[src/rtl/ones_run_accum.sv]
`default_nettype none
// ============================================================================
//  Module   : ones_run_accum
//  Purpose  : Longest run of consecutive 1s across a multi-byte operand that
//             streams in one byte per cycle, MSB byte first. Runs crossing
//             byte boundaries are merged. Valid/ready on input and output.
//  Options  : ONES_RUN_POS_EN adds the max_pos port (MSB index of the run).
//  Revision : 1.0  initial release
// ============================================================================
module ones_run_accum #(
    parameter int WORD_BYTES = 4,
    parameter int RW         = $clog2(8*WORD_BYTES+1)
) (
    input  logic          clk,
    input  logic          rst_n,
    input  logic          in_valid,
    output logic          in_ready,
    input  logic [7:0]    in_byte,
    output logic          out_valid,
    input  logic          out_ready,
    output logic [RW-1:0] max_run,
    output logic          all_ones
`ifdef ONES_RUN_POS_EN
    ,
    output logic [RW-1:0] max_pos
`endif
);

    localparam int         C_W     = 8*WORD_BYTES;
    localparam int         C_CW    = (WORD_BYTES > 1) ? $clog2(WORD_BYTES) : 1;
    localparam logic [1:0] C_IDLE  = 2'd0;
    localparam logic [1:0] C_ACCUM = 2'd1;
    localparam logic [1:0] C_DONE  = 2'd2;

    logic [1:0]      r_state;
    logic [C_CW-1:0] r_cnt;
    logic [RW-1:0]   r_cur;
    logic [RW-1:0]   r_best;

    logic            w_accept;
    logic            w_last;
    logic            w_full;
    logic [RW-1:0]   w_lead;
    logic [RW-1:0]   w_trail;
    logic [RW-1:0]   w_imax;
    logic [RW-1:0]   w_cand;
    logic [RW-1:0]   w_best_nxt;
    logic [RW-1:0]   w_cur_nxt;

`ifdef ONES_RUN_POS_EN
    logic [RW-1:0]   r_pos;
    logic [RW-1:0]   r_start;
    logic [2:0]      w_imax_msb;
    logic [RW-1:0]   w_base;
    logic [RW-1:0]   w_cand_start;
    logic [RW-1:0]   w_start_nxt;
    logic [RW-1:0]   w_pos_nxt;
`endif

    // Handshake and result outputs are decoded from registered state only
    assign in_ready  = (r_state != C_DONE);
    assign out_valid = (r_state == C_DONE);
    assign max_run   = r_best;
    assign all_ones  = (r_best == RW'(C_W));
`ifdef ONES_RUN_POS_EN
    assign max_pos   = r_pos;
`endif

    assign w_accept = in_valid && in_ready;
    assign w_last   = (r_cnt == C_CW'(WORD_BYTES-1));
    assign w_full   = &in_byte;

    // Per-byte scan: leading ones, trailing ones, longest internal run
    always_comb begin : p_byte_scan
        int   v_lead;
        int   v_trail;
        int   v_run;
        int   v_imax;
        int   v_imax_msb;
        logic v_lead_on;
        logic v_trail_on;
        v_lead     = 0;
        v_trail    = 0;
        v_run      = 0;
        v_imax     = 0;
        v_imax_msb = 0;
        v_lead_on  = 1'b1;
        v_trail_on = 1'b1;
        // Scanning MSB first with a strict compare keeps the earliest run on ties
        for (int i = 7; i >= 0; i--) begin
            if (v_lead_on && in_byte[i]) v_lead = v_lead + 1;
            else                         v_lead_on = 1'b0;
            if (in_byte[i]) v_run = v_run + 1;
            else            v_run = 0;
            if (v_run > v_imax) begin
                v_imax     = v_run;
                v_imax_msb = i + v_run - 1;
            end
        end
        for (int i = 0; i < 8; i++) begin
            if (v_trail_on && in_byte[i]) v_trail = v_trail + 1;
            else                          v_trail_on = 1'b0;
        end
        w_lead  = RW'(v_lead);
        w_trail = RW'(v_trail);
        w_imax  = RW'(v_imax);
`ifdef ONES_RUN_POS_EN
        w_imax_msb = 3'(v_imax_msb);
`endif
    end

    assign w_cand    = r_cur + w_lead;
    assign w_cur_nxt = w_full ? (r_cur + RW'(8)) : w_trail;

`ifdef ONES_RUN_POS_EN
    // Word bit index of bit 0 of the byte currently offered
    assign w_base       = RW'((WORD_BYTES - 1 - int'(r_cnt)) * 8);
    // An open run either continues from earlier bytes or starts at bit 7 here
    assign w_cand_start = (r_cur != '0) ? r_start : (w_base + RW'(7));
    assign w_start_nxt  = w_full            ? w_cand_start :
                          (w_trail != '0)   ? (w_base + w_trail - RW'(1)) : '0;
`endif

    // Best-run update; cand is tried before imax so the earlier run wins ties
    always_comb begin
        w_best_nxt = r_best;
`ifdef ONES_RUN_POS_EN
        w_pos_nxt  = r_pos;
`endif
        if (w_cand > w_best_nxt) begin
            w_best_nxt = w_cand;
`ifdef ONES_RUN_POS_EN
            w_pos_nxt  = w_cand_start;
`endif
        end
        if (w_imax > w_best_nxt) begin
            w_best_nxt = w_imax;
`ifdef ONES_RUN_POS_EN
            w_pos_nxt  = w_base + RW'(w_imax_msb);
`endif
        end
    end

    // Control FSM and run accumulators; everything clears on entry to IDLE
    always_ff @(posedge clk) begin
        if (!rst_n) begin
            r_state <= C_IDLE;
            r_cnt   <= '0;
            r_cur   <= '0;
            r_best  <= '0;
`ifdef ONES_RUN_POS_EN
            r_pos   <= '0;
            r_start <= '0;
`endif
        end else begin
            case (r_state)
                C_IDLE, C_ACCUM: begin
                    if (w_accept) begin
                        r_best <= w_best_nxt;
                        r_cur  <= w_cur_nxt;
`ifdef ONES_RUN_POS_EN
                        r_pos   <= w_pos_nxt;
                        r_start <= w_start_nxt;
`endif
                        if (w_last) begin
                            r_cnt   <= '0;
                            r_state <= C_DONE;
                        end else begin
                            r_cnt   <= r_cnt + C_CW'(1);
                            r_state <= C_ACCUM;
                        end
                    end
                end
                C_DONE: begin
                    if (out_ready) begin
                        r_state <= C_IDLE;
                        r_cnt   <= '0;
                        r_cur   <= '0;
                        r_best  <= '0;
`ifdef ONES_RUN_POS_EN
                        r_pos   <= '0;
                        r_start <= '0;
`endif
                    end
                end
                default: begin
                    r_state <= C_IDLE;
                end
            endcase
        end
    end

endmodule
`default_nettype wire

[config.mk]
export PLATFORM = ihp-sg13g2
export DESIGN_NAME = ones_run_accum
export DESIGN_NICKNAME = d
export VERILOG_FILES = /design/src/rtl/ones_run_accum.sv
export SDC_FILE = /design/constraint.sdc
export NUM_CORES = 1
export LEC_CHECK = 0
export BUFFER_PORTS_ARGS = -buffer_cell sg13g2_buf_4
export CAP_MARGIN = 15
export CELL_PAD_IN_SITES_DETAIL_PLACEMENT = 1
export CELL_PAD_IN_SITES_GLOBAL_PLACEMENT = 1
export CORE_MARGIN = 30
export CORE_UTILIZATION = 40
export CTS_CLUSTER_SIZE = 6
export DETAILED_ROUTE_END_ITERATION = 7
export PLACE_DENSITY = 0.83
export SYNTH_ARGS = -nofsm -noshare
export SYNTH_HDL_FRONTEND = slang
export SYNTH_SLANG_ARGS = --single-unit
[constraint.sdc]
create_clock -name clk -period 6 [get_ports clk]
set_input_delay 1.2 -clock clk [delete_from_list [all_inputs] [get_ports clk]]
set_output_delay 1.2 -clock clk [all_outputs]
set_load 0.02 [all_outputs]
[ihp-sg13g2_excerpts/config.mk]
# Some lines of ihp-sg13g2/config.mk
# A value set with ?= is a default, which the design's own settings replace.
export DONT_USE_CELLS += \
sg13g2_lgcp_1 \
sg13g2_sighold \
sg13g2_slgcp_1 \
sg13g2_dfrbp_2
export IO_PLACER_V ?= Metal2
export IO_PLACER_H ?= Metal3
export MIN_ROUTING_LAYER    ?= Metal2
export MAX_ROUTING_LAYER    ?= Metal5
[ihp-sg13g2_excerpts/tech.lef]
# Some lines of ihp-sg13g2/lef/sg13g2_tech.lef
LAYER Metal1
  TYPE ROUTING ;
  DIRECTION HORIZONTAL ;
  PITCH 0.42 ;
  WIDTH 0.16 ;
END Metal1
LAYER Metal2
  TYPE ROUTING ;
  DIRECTION VERTICAL ;
  PITCH 0.48 ;
  WIDTH 0.20 ;
END Metal2
LAYER Metal3
  TYPE ROUTING ;
  DIRECTION HORIZONTAL ;
  PITCH 0.42 ;
  WIDTH 0.20 ;
END Metal3
LAYER Metal4
  TYPE ROUTING ;
  DIRECTION VERTICAL ;
  PITCH 0.48 ;
  WIDTH 0.20 ;
END Metal4
LAYER Metal5
  TYPE ROUTING ;
  DIRECTION HORIZONTAL ;
  PITCH 0.42 ;
  WIDTH 0.20 ;
END Metal5
# Some lines of ihp-sg13g2/lef/sg13g2_stdcell.lef
SITE CoreSite
  CLASS CORE ;
  SIZE 0.48 BY 3.78 ;
END CoreSite
[ihp-sg13g2_excerpts/setRC.tcl]
# Some lines of ihp-sg13g2/setRC.tcl
# kohm/um and pF/um, for estimates until the routed wires are extracted.
set_layer_rc -layer Metal2 -resistance 2.53519E-03 -capacitance 1.69121E-04
set_layer_rc -layer Metal3 -resistance 1.54329E-03 -capacitance 1.82832E-04
set_layer_rc -layer Metal4 -resistance 6.31424E-04 -capacitance 1.66454E-04
set_layer_rc -layer Metal5 -resistance 6.84051E-04 -capacitance 8.57431E-05
set_wire_rc -signal -resistance 2.07259E-03 -capacitance 1.73072E-04
set_wire_rc -clock -resistance 2.48603E-03 -capacitance 1.44812E-04
[ihp-sg13g2_excerpts/cells.lib]
/* Excerpt of the cell library that the flow read, with its values unchanged. It holds, for a
   selection of cell families, the type with the most instances after synthesis of run 1. Some cells
   of the worst setup path after synthesis of run 1 are included. Delay tables are given for some
   arcs of that path, cut to the rows and columns near its slews and loads. Of an arc's conditions,
   only those that set its delay on the path are kept. Other cells, attributes and tables are
   omitted. */
/* ihp-sg13g2/lib/sg13g2_stdcell_typ_1p20V_25C.lib */
library (sg13g2_stdcell_typ_1p20V_25C) {
  delay_model : table_lookup;
  capacitive_load_unit (1,pf);
  leakage_power_unit : "1pW";
  time_unit : "1ns";
  voltage_unit : "1V";
  nom_temperature : 25;
  nom_voltage : 1.2;
  operating_conditions (sg13g2_stdcell_typ_1p20V_25C) {
    process : 1;
    temperature : 25;
    voltage : 1.2;
  }
  lu_table_template (TIMING_DELAY_7x7ds1) {
    variable_1 : input_net_transition;
    variable_2 : total_output_net_capacitance;
  }
  cell (sg13g2_a21oi_1) {
    area : 9.072;
    cell_leakage_power : 114.477;
    pin (Y) {
      direction : "output";
      function : "!((A1*A2)+B1)";
    }
    pin (A1) {
      direction : "input";
      capacitance : 0.00301392;
    }
    pin (A2) {
      direction : "input";
      capacitance : 0.00304949;
    }
    pin (B1) {
      direction : "input";
      capacitance : 0.00287829;
    }
  }
  cell (sg13g2_a21oi_2) {
    area : 14.5152;
    pin (Y) {
      direction : "output";
      function : "!((A1*A2)+B1)";
      timing () {
        related_pin : "B1";
        timing_sense : negative_unate;
        timing_type : combinational;
        when : "(A1 * !A2)";
        cell_rise (TIMING_DELAY_7x7ds1) {
          index_1 ("0.0966, 0.174");
          index_2 ("0.001, 0.0468, 0.078");
          values ( \
            "0.0660543, 0.212434, 0.303201", \
            "0.0811689, 0.246335, 0.338157" \
          );
        }
      }
    }
    pin (A1) {
      direction : "input";
      capacitance : 0.00581304;
    }
    pin (A2) {
      direction : "input";
      capacitance : 0.00608028;
    }
    pin (B1) {
      direction : "input";
      capacitance : 0.00564011;
    }
  }
  cell (sg13g2_and2_1) {
    area : 9.072;
    pin (X) {
      direction : "output";
      function : "(A*B)";
      timing () {
        related_pin : "A";
        timing_sense : positive_unate;
        timing_type : combinational;
        cell_fall (TIMING_DELAY_7x7ds1) {
          index_1 ("0.0186, 0.0966");
          index_2 ("0.001, 0.0234");
          values ( \
            "0.0563805, 0.112298", \
            "0.0899375, 0.147249" \
          );
        }
      }
    }
    pin (A) {
      direction : "input";
      capacitance : 0.00254256;
    }
    pin (B) {
      direction : "input";
      capacitance : 0.00253612;
    }
  }
  cell (sg13g2_dfrbpq_1) {
    area : 48.9888;
    cell_leakage_power : 510.516;
    pin (Q) {
      direction : "output";
      function : "IQ";
    }
    pin (CLK) {
      direction : "input";
      capacitance : 0.00276968;
    }
    pin (D) {
      direction : "input";
      capacitance : 0.00141962;
    }
    pin (RESET_B) {
      direction : "input";
      capacitance : 0.00508666;
    }
    ff (IQ,IQN) {
      clear : "RESET_B'";
      clocked_on : "CLK";
      next_state : "D";
    }
  }
  cell (sg13g2_nand2_1) {
    area : 7.2576;
    cell_leakage_power : 81.2456;
    pin (Y) {
      direction : "output";
      function : "!(A*B)";
    }
    pin (A) {
      direction : "input";
      capacitance : 0.00288593;
    }
    pin (B) {
      direction : "input";
      capacitance : 0.00297812;
    }
  }
  cell (sg13g2_nand3_1) {
    area : 9.072;
    pin (Y) {
      direction : "output";
      function : "!(A*B*C)";
      timing () {
        related_pin : "C";
        timing_sense : negative_unate;
        timing_type : combinational;
        cell_rise (TIMING_DELAY_7x7ds1) {
          index_1 ("0.0186, 0.0966");
          index_2 ("0.001, 0.0234");
          values ( \
            "0.0313866, 0.0958941", \
            "0.0617536, 0.139592" \
          );
        }
      }
    }
    pin (A) {
      direction : "input";
      capacitance : 0.00287977;
    }
    pin (B) {
      direction : "input";
      capacitance : 0.00300949;
    }
    pin (C) {
      direction : "input";
      capacitance : 0.00297917;
    }
  }
  cell (sg13g2_nor2_1) {
    area : 7.2576;
    cell_leakage_power : 82.9235;
    pin (Y) {
      direction : "output";
      function : "!(A+B)";
    }
    pin (A) {
      direction : "input";
      capacitance : 0.00304068;
    }
    pin (B) {
      direction : "input";
      capacitance : 0.00291906;
    }
  }
  cell (sg13g2_o21ai_1) {
    area : 9.072;
    cell_leakage_power : 126.64;
    pin (Y) {
      direction : "output";
      function : "!((A1+A2)*B1)";
      timing () {
        related_pin : "A1";
        timing_sense : negative_unate;
        timing_type : combinational;
        cell_fall (TIMING_DELAY_7x7ds1) {
          index_1 ("0.0966, 0.174, 0.3294");
          index_2 ("0.001, 0.0234");
          values ( \
            "0.0732122, 0.176555", \
            "0.089886, 0.206298", \
            "0.11147, 0.254549" \
          );
        }
      }
    }
    pin (A1) {
      direction : "input";
      capacitance : 0.00337155;
    }
    pin (A2) {
      direction : "input";
      capacitance : 0.0033406;
    }
    pin (B1) {
      direction : "input";
      capacitance : 0.00320963;
    }
  }
}
* Use of the excerpt's cells after synthesis of run 1
** Instances and area
- nor2_1 :: count 32, total area 232.2 µm²
- nand2_1 :: count 31, total area 225.0 µm²
- a21oi_1 :: count 29, total area 263.1 µm²
- o21ai_1 :: count 25, total area 226.8 µm²
- dfrbpq_1 :: count 16, total area 783.8 µm²
- nand3_1 :: count 16, total area 145.2 µm²
- and2_1 :: count 13, total area 117.9 µm²
- a21oi_2 :: count 1, total area 14.5 µm²
- other types (26) :: count 144, total area 1626.9 µm²
- total :: count 307, total area 3635.4 µm²

* Slew, load and delay along the worst setup path after synthesis of run 1
Ideal clock, no wire load.
** Start of the path
- Path type :: input port to flip-flop
- Arrival at the input port :: 1.2000 ns
** Arcs
- buf_4 :: arc A->X, edges fall->fall, input slew 0.0000 ns, fanout 8, load capacitance 0.0203 pF, arc delay 0.0669 ns, arrival at the output 1.2669 ns
- and2_1 :: arc A->X, edges fall->fall, input slew 0.0299 ns, fanout 1, load capacitance 0.0030 pF, arc delay 0.0661 ns, arrival at the output 1.3330 ns
- a221oi_1 :: arc B2->Y, edges fall->rise, input slew 0.0212 ns, fanout 6, load capacitance 0.0171 pF, arc delay 0.2516 ns, arrival at the output 1.5846 ns
- a22oi_1 :: arc A2->Y, edges rise->fall, input slew 0.2790 ns, fanout 2, load capacitance 0.0061 pF, arc delay 0.1489 ns, arrival at the output 1.7334 ns
- a221oi_1 :: arc A1->Y, edges fall->rise, input slew 0.0932 ns, fanout 5, load capacitance 0.0197 pF, arc delay 0.3034 ns, arrival at the output 2.0368 ns
- nand2_2 :: arc B->Y, edges rise->fall, input slew 0.3116 ns, fanout 5, load capacitance 0.0162 pF, arc delay 0.1395 ns, arrival at the output 2.1763 ns
- and3_1 :: arc A->X, edges fall->fall, input slew 0.0938 ns, fanout 3, load capacitance 0.0086 pF, arc delay 0.1136 ns, arrival at the output 2.2899 ns
- nand3_1 :: arc C->Y, edges fall->rise, input slew 0.0391 ns, fanout 1, load capacitance 0.0031 pF, arc delay 0.0459 ns, arrival at the output 2.3358 ns
- nand4_1 :: arc C->Y, edges rise->fall, input slew 0.0534 ns, fanout 3, load capacitance 0.0111 pF, arc delay 0.1717 ns, arrival at the output 2.5075 ns
- a21oi_2 :: arc B1->Y, edges fall->rise, input slew 0.1580 ns, fanout 7, load capacitance 0.0300 pF, arc delay 0.1802 ns, arrival at the output 2.6877 ns
- mux2_2 :: arc S->X, edges rise->fall, input slew 0.1633 ns, fanout 4, load capacitance 0.0138 pF, arc delay 0.2336 ns, arrival at the output 2.9213 ns
- nor4_2 :: arc A->Y, edges fall->rise, input slew 0.0544 ns, fanout 4, load capacitance 0.0139 pF, arc delay 0.2002 ns, arrival at the output 3.1214 ns
- o21ai_1 :: arc A1->Y, edges rise->fall, input slew 0.1820 ns, fanout 1, load capacitance 0.0030 pF, arc delay 0.1015 ns, arrival at the output 3.2230 ns
- a21oi_1 :: arc A2->Y, edges fall->rise, input slew 0.0567 ns, fanout 1, load capacitance 0.0014 pF, arc delay 0.0712 ns, arrival at the output 3.2941 ns
** End of the path
- Data arrival time :: 3.2941 ns
- Data required time :: 5.8735 ns
- Setup slack :: 2.5794 ns

==> flow_summary.toml, run 1 <==
[clock_network]
cts-buffers-inserted = 5
cts_tree = "built"
postCtsSetupRepairBufs = 0
cts_sinks = 16
h-tree-depth = 2
root_buffer = "buf_4"
cts_resized = 0
cts_hold_buf = 0
clockBufferDepth = 2
clk_latency_ps = 180
path_clk_slew_ps = 40

[yosys]
ys_ff_latch = 16
yosysSeqAreaShare = 0.216
syn-instance-count = 307
syn-cell-area_mm2 = 0.00364
ys_types = 34
yosysWarnings = 1
syn_area_per_cell_um2 = 11.8
yosys_most_used_dff = "dfrbpq_1"

[timing]
period_minus_slack_ps = 3960
final_hold_viol_count = 0
fin_hold_ws_ps = 319
setup_ws_ps = 2040
max_slew.worst_pin.slew_ps = 380
finClkSkew_ps = 2.27
final.setup.tns_ps = 0
drv_fanout = 0
drv_slew = 0
slew_headroom = 0.848
max_freq_mhz = 253
finalSetupViolCount = 0
rsz0062_at_grt = "false"
fin_crit_sh = 0.659

[worst_setup_path]
rrSetupSlack_ps = 3500
crit_path_end_kind = "flop"
regToRegEndpoint = "max_run[3]"
r2r_start = "r_cur[0]"
worstPathRequired_ps = 6060
ff2ff_path_depth = 12
arrival_ps = 4010
worstSetupPathType = "input pin to flop"
critPathMaxFanout = 8
startpoint_type = "input pin"

[grt]
grt_overflow = 0
antenna_found_initial = 0
first_global_vias = 2335
grt_util_all_layers = 0.0502
grt_max_degree = 9
grt_pass1_wl_mm = 14.2

[floorplanning]
die-height_um = 155
fp-row-count = 25
tap_cells = 0
design.core.area_mm2 = 0.00898
die_w_um = 155
io-pin-count = 21
design.die.area_mm2 = 0.0241
initial_utilization = 0.405

[final_layout]
diodes = 0
fill_cells = 697
fin_util = 0.450
area_growth_pct = 11.2
fin_nets = 361
final_cells = 347
final_layout_size_suffix_gt1_frac = 0.0865

[min_path]
whs_path_depth = 1
hold_end = "r_state[0]"
hold_path_class = "flop to flop"
holdCritStartpoint = "r_state[1]"

[route]
drc_errors = 0
wl_metal2_mm = 5.03
wl_per_cell_um = 26.0
vias = 2346
metal3_length_mm = 3.79
ant_nets = 0
totalWireLength_mm = 9.02
metal4_wirelength_um = 208
first_pass_iters = 4
drt_iter0_markers = 109
viasPerCell = 6.76

[placement]
io_buffers = 20
preCtsSetupSlack_ps = 1930
dpl.cell_count = 342
dp_hpwl_mm = 7.42
place_congestion = 0.487

[power]
p_leak_nw = 286
vdd_drop_max_uv = 1020
power_density_mw_per_mm2 = 75.6

[outcome]
outcome = "complete, no violations"

[job]
cap_violations = 0
## report_power, final
group | switching, mW | internal [mW] | total [mW]
combinational | 0.0549 | 0.0384 | 0.0934
clock | 0.0253 | 0.0305 | 0.0561
sequential | 0.00523 | 0.151 | 0.156
## state kept, by name (all words and copies together), names as in the netlist
signal / cells
r_state: 2
max_run: 6
r_cnt: 2
r_cur: 6
## worst max-delay path, cell delays in order
cell      delay [ps]
buf_4             80
buf_1            140
buf_1            160
nand2_1          170
a21oi_1          240
a22oi_1          150
a221oi_1         360
nand2_2          170
and3_1           130
nand3_1           60
nand4_1          230
a21oi_2          240
mux2_2           250
nor4_2           230
o21ai_1          110
a21oi_1           80
## synthesized netlist by cell type, types with 2 or more instances
library cell / count / area [um^2]
nor2_1: 32 / 232
nand2_1: 31 / 225
a21oi_1: 29 / 263
o21ai_1: 25 / 227
a22oi_1: 17 / 184
dfrbpq_1: 16 / 784
nand3_1: 16 / 145
and2_1: 13 / 118
inv_1: 13 / 70.8
a221oi_1: 12 / 174
buf_1: 12 / 87.1
a21o_1: 10 / 127
nand2b_1: 10 / 90.7
nor3_1: 10 / 90.7
mux2_1: 9 / 163
nand4_1: 8 / 87.1
nor2b_1: 7 / 63.5
or2_1: 7 / 63.5
or3_1: 4 / 50.8
xnor2_1: 4 / 58.1
and3_1: 3 / 38.1
buf_8: 3 / 70.8
and4_1: 2 / 29.0
buf_4: 2 / 29.0
nor4_1: 2 / 21.8
xor2_1: 2 / 29.0
## stage by stage
stage	total power, mW	instance area, um^2
after floorplan	0.224	3740
after global placement	0.247	3970
after detailed placement	0.250	3970
after CTS	0.306	4040
after global routing	0.321	4040
final	0.306	4040
## final cells by class
type / count / area, um^2 / area share
Multi-Input combinational cell: 260 / 2590 / 0.640
Timing Repair Buffer: 37 / 414 / 0.102
Inverter: 13 / 70.8 / 0.0175
Sequential cell: 16 / 784 / 0.194
Clock buffer: 5 / 72.6 / 0.0179
Tie cell: 16 / 116 / 0.0287
## placed cells by master, fill, tap and decap left out, drive strengths merged, types with 8 or more instances in the layout
| cell type | count |
|---|---|
| buf | 42 |
| nor2 | 33 |
| nand2 | 32 |
| a21oi | 30 |
| o21ai | 25 |
| a22oi | 17 |
| nand3 | 16 |
| dfrbpq | 16 |
| tiehi | 16 |
| and2 | 13 |
| inv | 13 |
| a221oi | 12 |
| nor3 | 10 |
| nand2b | 10 |
| a21o | 10 |
| mux2 | 10 |
| nand4 | 8 |
## logic make-up after synthesis
| kind of cell | after synthesis | synth area share |
|---|---|---|
| compound gates | 94 | 0.272 |
| xor+xnor | 6 | 0.0240 |
| buf+inv | 30 | 0.0709 |
| flops | 16 | 0.216 |
| mux | 10 | 0.0504 |
| other cells | 1 | 0.00200 |
| simple gates | 150 | 0.365 |
## layer usage
| metal | track usage | share of wire |
|---|---|---|
| Metal2 | 0.133 | 0.56 |
| Metal3 | 0.0746 | 0.42 |
| Metal4 | 0 | 0.023 |
| Metal5 | 0 | 0 |
## how the worst max path moves through the flow
stage	startpoint	endpoint	slack, ps
floorplan	in_byte[4]	max_run[3]	2580
global placement	in_byte[6]	max_run[3]	2140
detailed placement	in_byte[6]	max_run[3]	1930
CTS	in_byte[6]	max_run[3]	2110
global route	in_byte[6]	max_run[3]	1830
finish	in_byte[6]	max_run[3]	2040
(Power assumes the default switching activity.)
==> run 2, diff against run 1 <==
==> constraint.sdc (replaced) <==
create_clock -name clk -period 3.66 [get_ports clk]
set_input_delay 0.732 -clock clk [delete_from_list [all_inputs] [get_ports clk]]
set_output_delay 0.732 -clock clk [all_outputs]
set_load 0.02 [all_outputs]
==> run 2 against run 1 <==
Against the previous run: setup slack worse by 1600 ps; first-iteration DRC count is 21% higher; global-route usage is 0.21 points lower; combinational power is 63% higher; via count is 2.0% lower; die area stayed put; count of clock-buffer cells in the layout stayed put; cell count is 0.58% higher; sequential share of layout area is 0.069 points lower; sequential power is 64% higher; critical path depth is 1 lower; highest routed layer unchanged.
==> flow_summary.toml, run 2 (synthesized netlist as in run 1, its figures left out) <==
[outcome]
outcome = "complete, no violations"

[floorplanning]
io-pin-count = 21
tap_cells = 0
die-height_um = 155
design.core.area_mm2 = 0.00898
initial_utilization = 0.405
fp-row-count = 25
die_w_um = 155
design.die.area_mm2 = 0.0241

[power]
vdd_drop_max_uv = 1280
p_total_mw = 0.499
power_density_mw_per_mm2 = 123
power_frac_seq = 0.514
clkPwrFrac = 0.182
power_frac_comb = 0.305
p_int_mw = 0.361
p_sw_frac = 0.276
p_leak_nw = 285
p_sw_mw = 0.138

[final_layout]
area_growth_pct = 11.6
final_layout_size_suffix_gt1_frac = 0.0860
fill_cells = 711
final_cell_mix = "nor2_1, nand2_1, a21oi_1"
diodes = 0
final_common_cell = "nor2_1"
final_cells = 349
fin_nets = 363
fin_util = 0.452
final_cell_area_mm2 = 0.00406

[route]
drc_errors = 0
totalWireLength_mm = 8.54
ant_nets = 0
first_pass_iters = 4
viasPerCell = 6.58
drt_iter0_markers = 132
metal3_length_mm = 3.72
vias = 2298
wl_per_cell_um = 24.5
metal4_wirelength_um = 165
wl_metal2_mm = 4.65

[clock_network]
cts_resized = 0
cts-buffers-inserted = 5
cts_hold_buf = 0
cts_sinks = 16
cts_tree = "built"
root_buffer = "buf_4"
clockBufferDepth = 2
clk_latency_ps = 180
postCtsSetupRepairBufs = 0
h-tree-depth = 2
path_clk_slew_ps = 40

[placement]
place_congestion = 0.491
dpl_cell_area_mm2 = 0.00399
dpl.cell_count = 344
io_buffers = 20
dp_hpwl_mm = 7.02

[timing]
drv_fanout = 0
final_hold_viol_count = 0
period_minus_slack_ps = 3200
max_slew.worst_pin.slew_ps = 376
finalSetupViolCount = 0
fin_crit_sh = 0.873
slew_headroom = 0.850
drv_slew = 0
finClkSkew_ps = 1.58
final.setup.tns_ps = 0
rsz0062_at_grt = "false"
max_freq_mhz = 313

[worst_setup_path]
startpoint_type = "input pin"
arrival_ps = 3250
critPathMaxFanout = 7
crit_path_end_kind = "flop"
worstSetupPathType = "input pin to flop"
rrSetupSlack_ps = 1250
worstPathRequired_ps = 3710

[grt]
grt_max_degree = 9
antenna_found_initial = 0
grt_overflow = 0
first_global_vias = 2296
grt_util_all_layers = 0.0480
grt_pass1_wl_mm = 13.8

[min_path]
hold_path_class = "flop to flop"

[job]
cap_violations = 0
[run 2: layout make-up]
cell class	count	area, um^2	share of cell area
repair buffers	39	428	0.105
flip-flops and latches	16	784	0.193
tie cells	16	116	0.0286
inverters	13	70.8	0.0174
clock buffers	5	72.6	0.0179
multi-input cells	260	2590	0.637
[run 2: critical path, stage by stage]
cell      delay [ps]
buf_4             90
buf_1            130
inv_1             90
a221oi_1         230
a22oi_1          150
a221oi_1         370
nand2_2          170
and3_1           130
nand3_1           60
nand4_1          210
a21oi_2          210
mux2_2           250
nor4_2           230
o21ai_1          120
a21oi_1           90
[run 2: per-layer routing]
| layer | share of wire | global-route usage |
|---|---|---|
| Metal4 | 0.019 | 0 |
| Metal3 | 0.44 | 0.0756 |
| Metal5 | 0 | 0 |
| Metal2 | 0.54 | 0.122 |
[run 2: per-stage QoR]
| stage | hold WS [ps] | setup WS, ps |
|---|---|---|
| 2_1_floorplan | 275 | 707 |
| 4_1_cts | 318 | 489 |
| 6_report | 312 | 464 |
| 3_5_place_dp | 307 | 320 |
| 3_3_place_gp | 298 | 400 |
| 5_1_grt | 330 | 252 |
[run 2: final timing paths]
check | from | end | cells past startpoint
worst min register to register | r_state[1] | r_state[0] | 1
worst max-delay path | in_byte[5] | max_run[3] | 15
worst min-delay path | r_state[1] | r_state[0] | 1
worst max register to register | r_cur[0] | max_run[3] | 12
[run 2: power by group through the flow]
stage | combinational [mW] | clock [mW] | sequential (mW)
floorplan | 0.110 | 0 | 0.257
global placement | 0.147 | 0 | 0.259
detailed placement | 0.150 | 0 | 0.259
CTS | 0.151 | 0.0951 | 0.256
global route | 0.166 | 0.104 | 0.257
finish | 0.152 | 0.0907 | 0.256
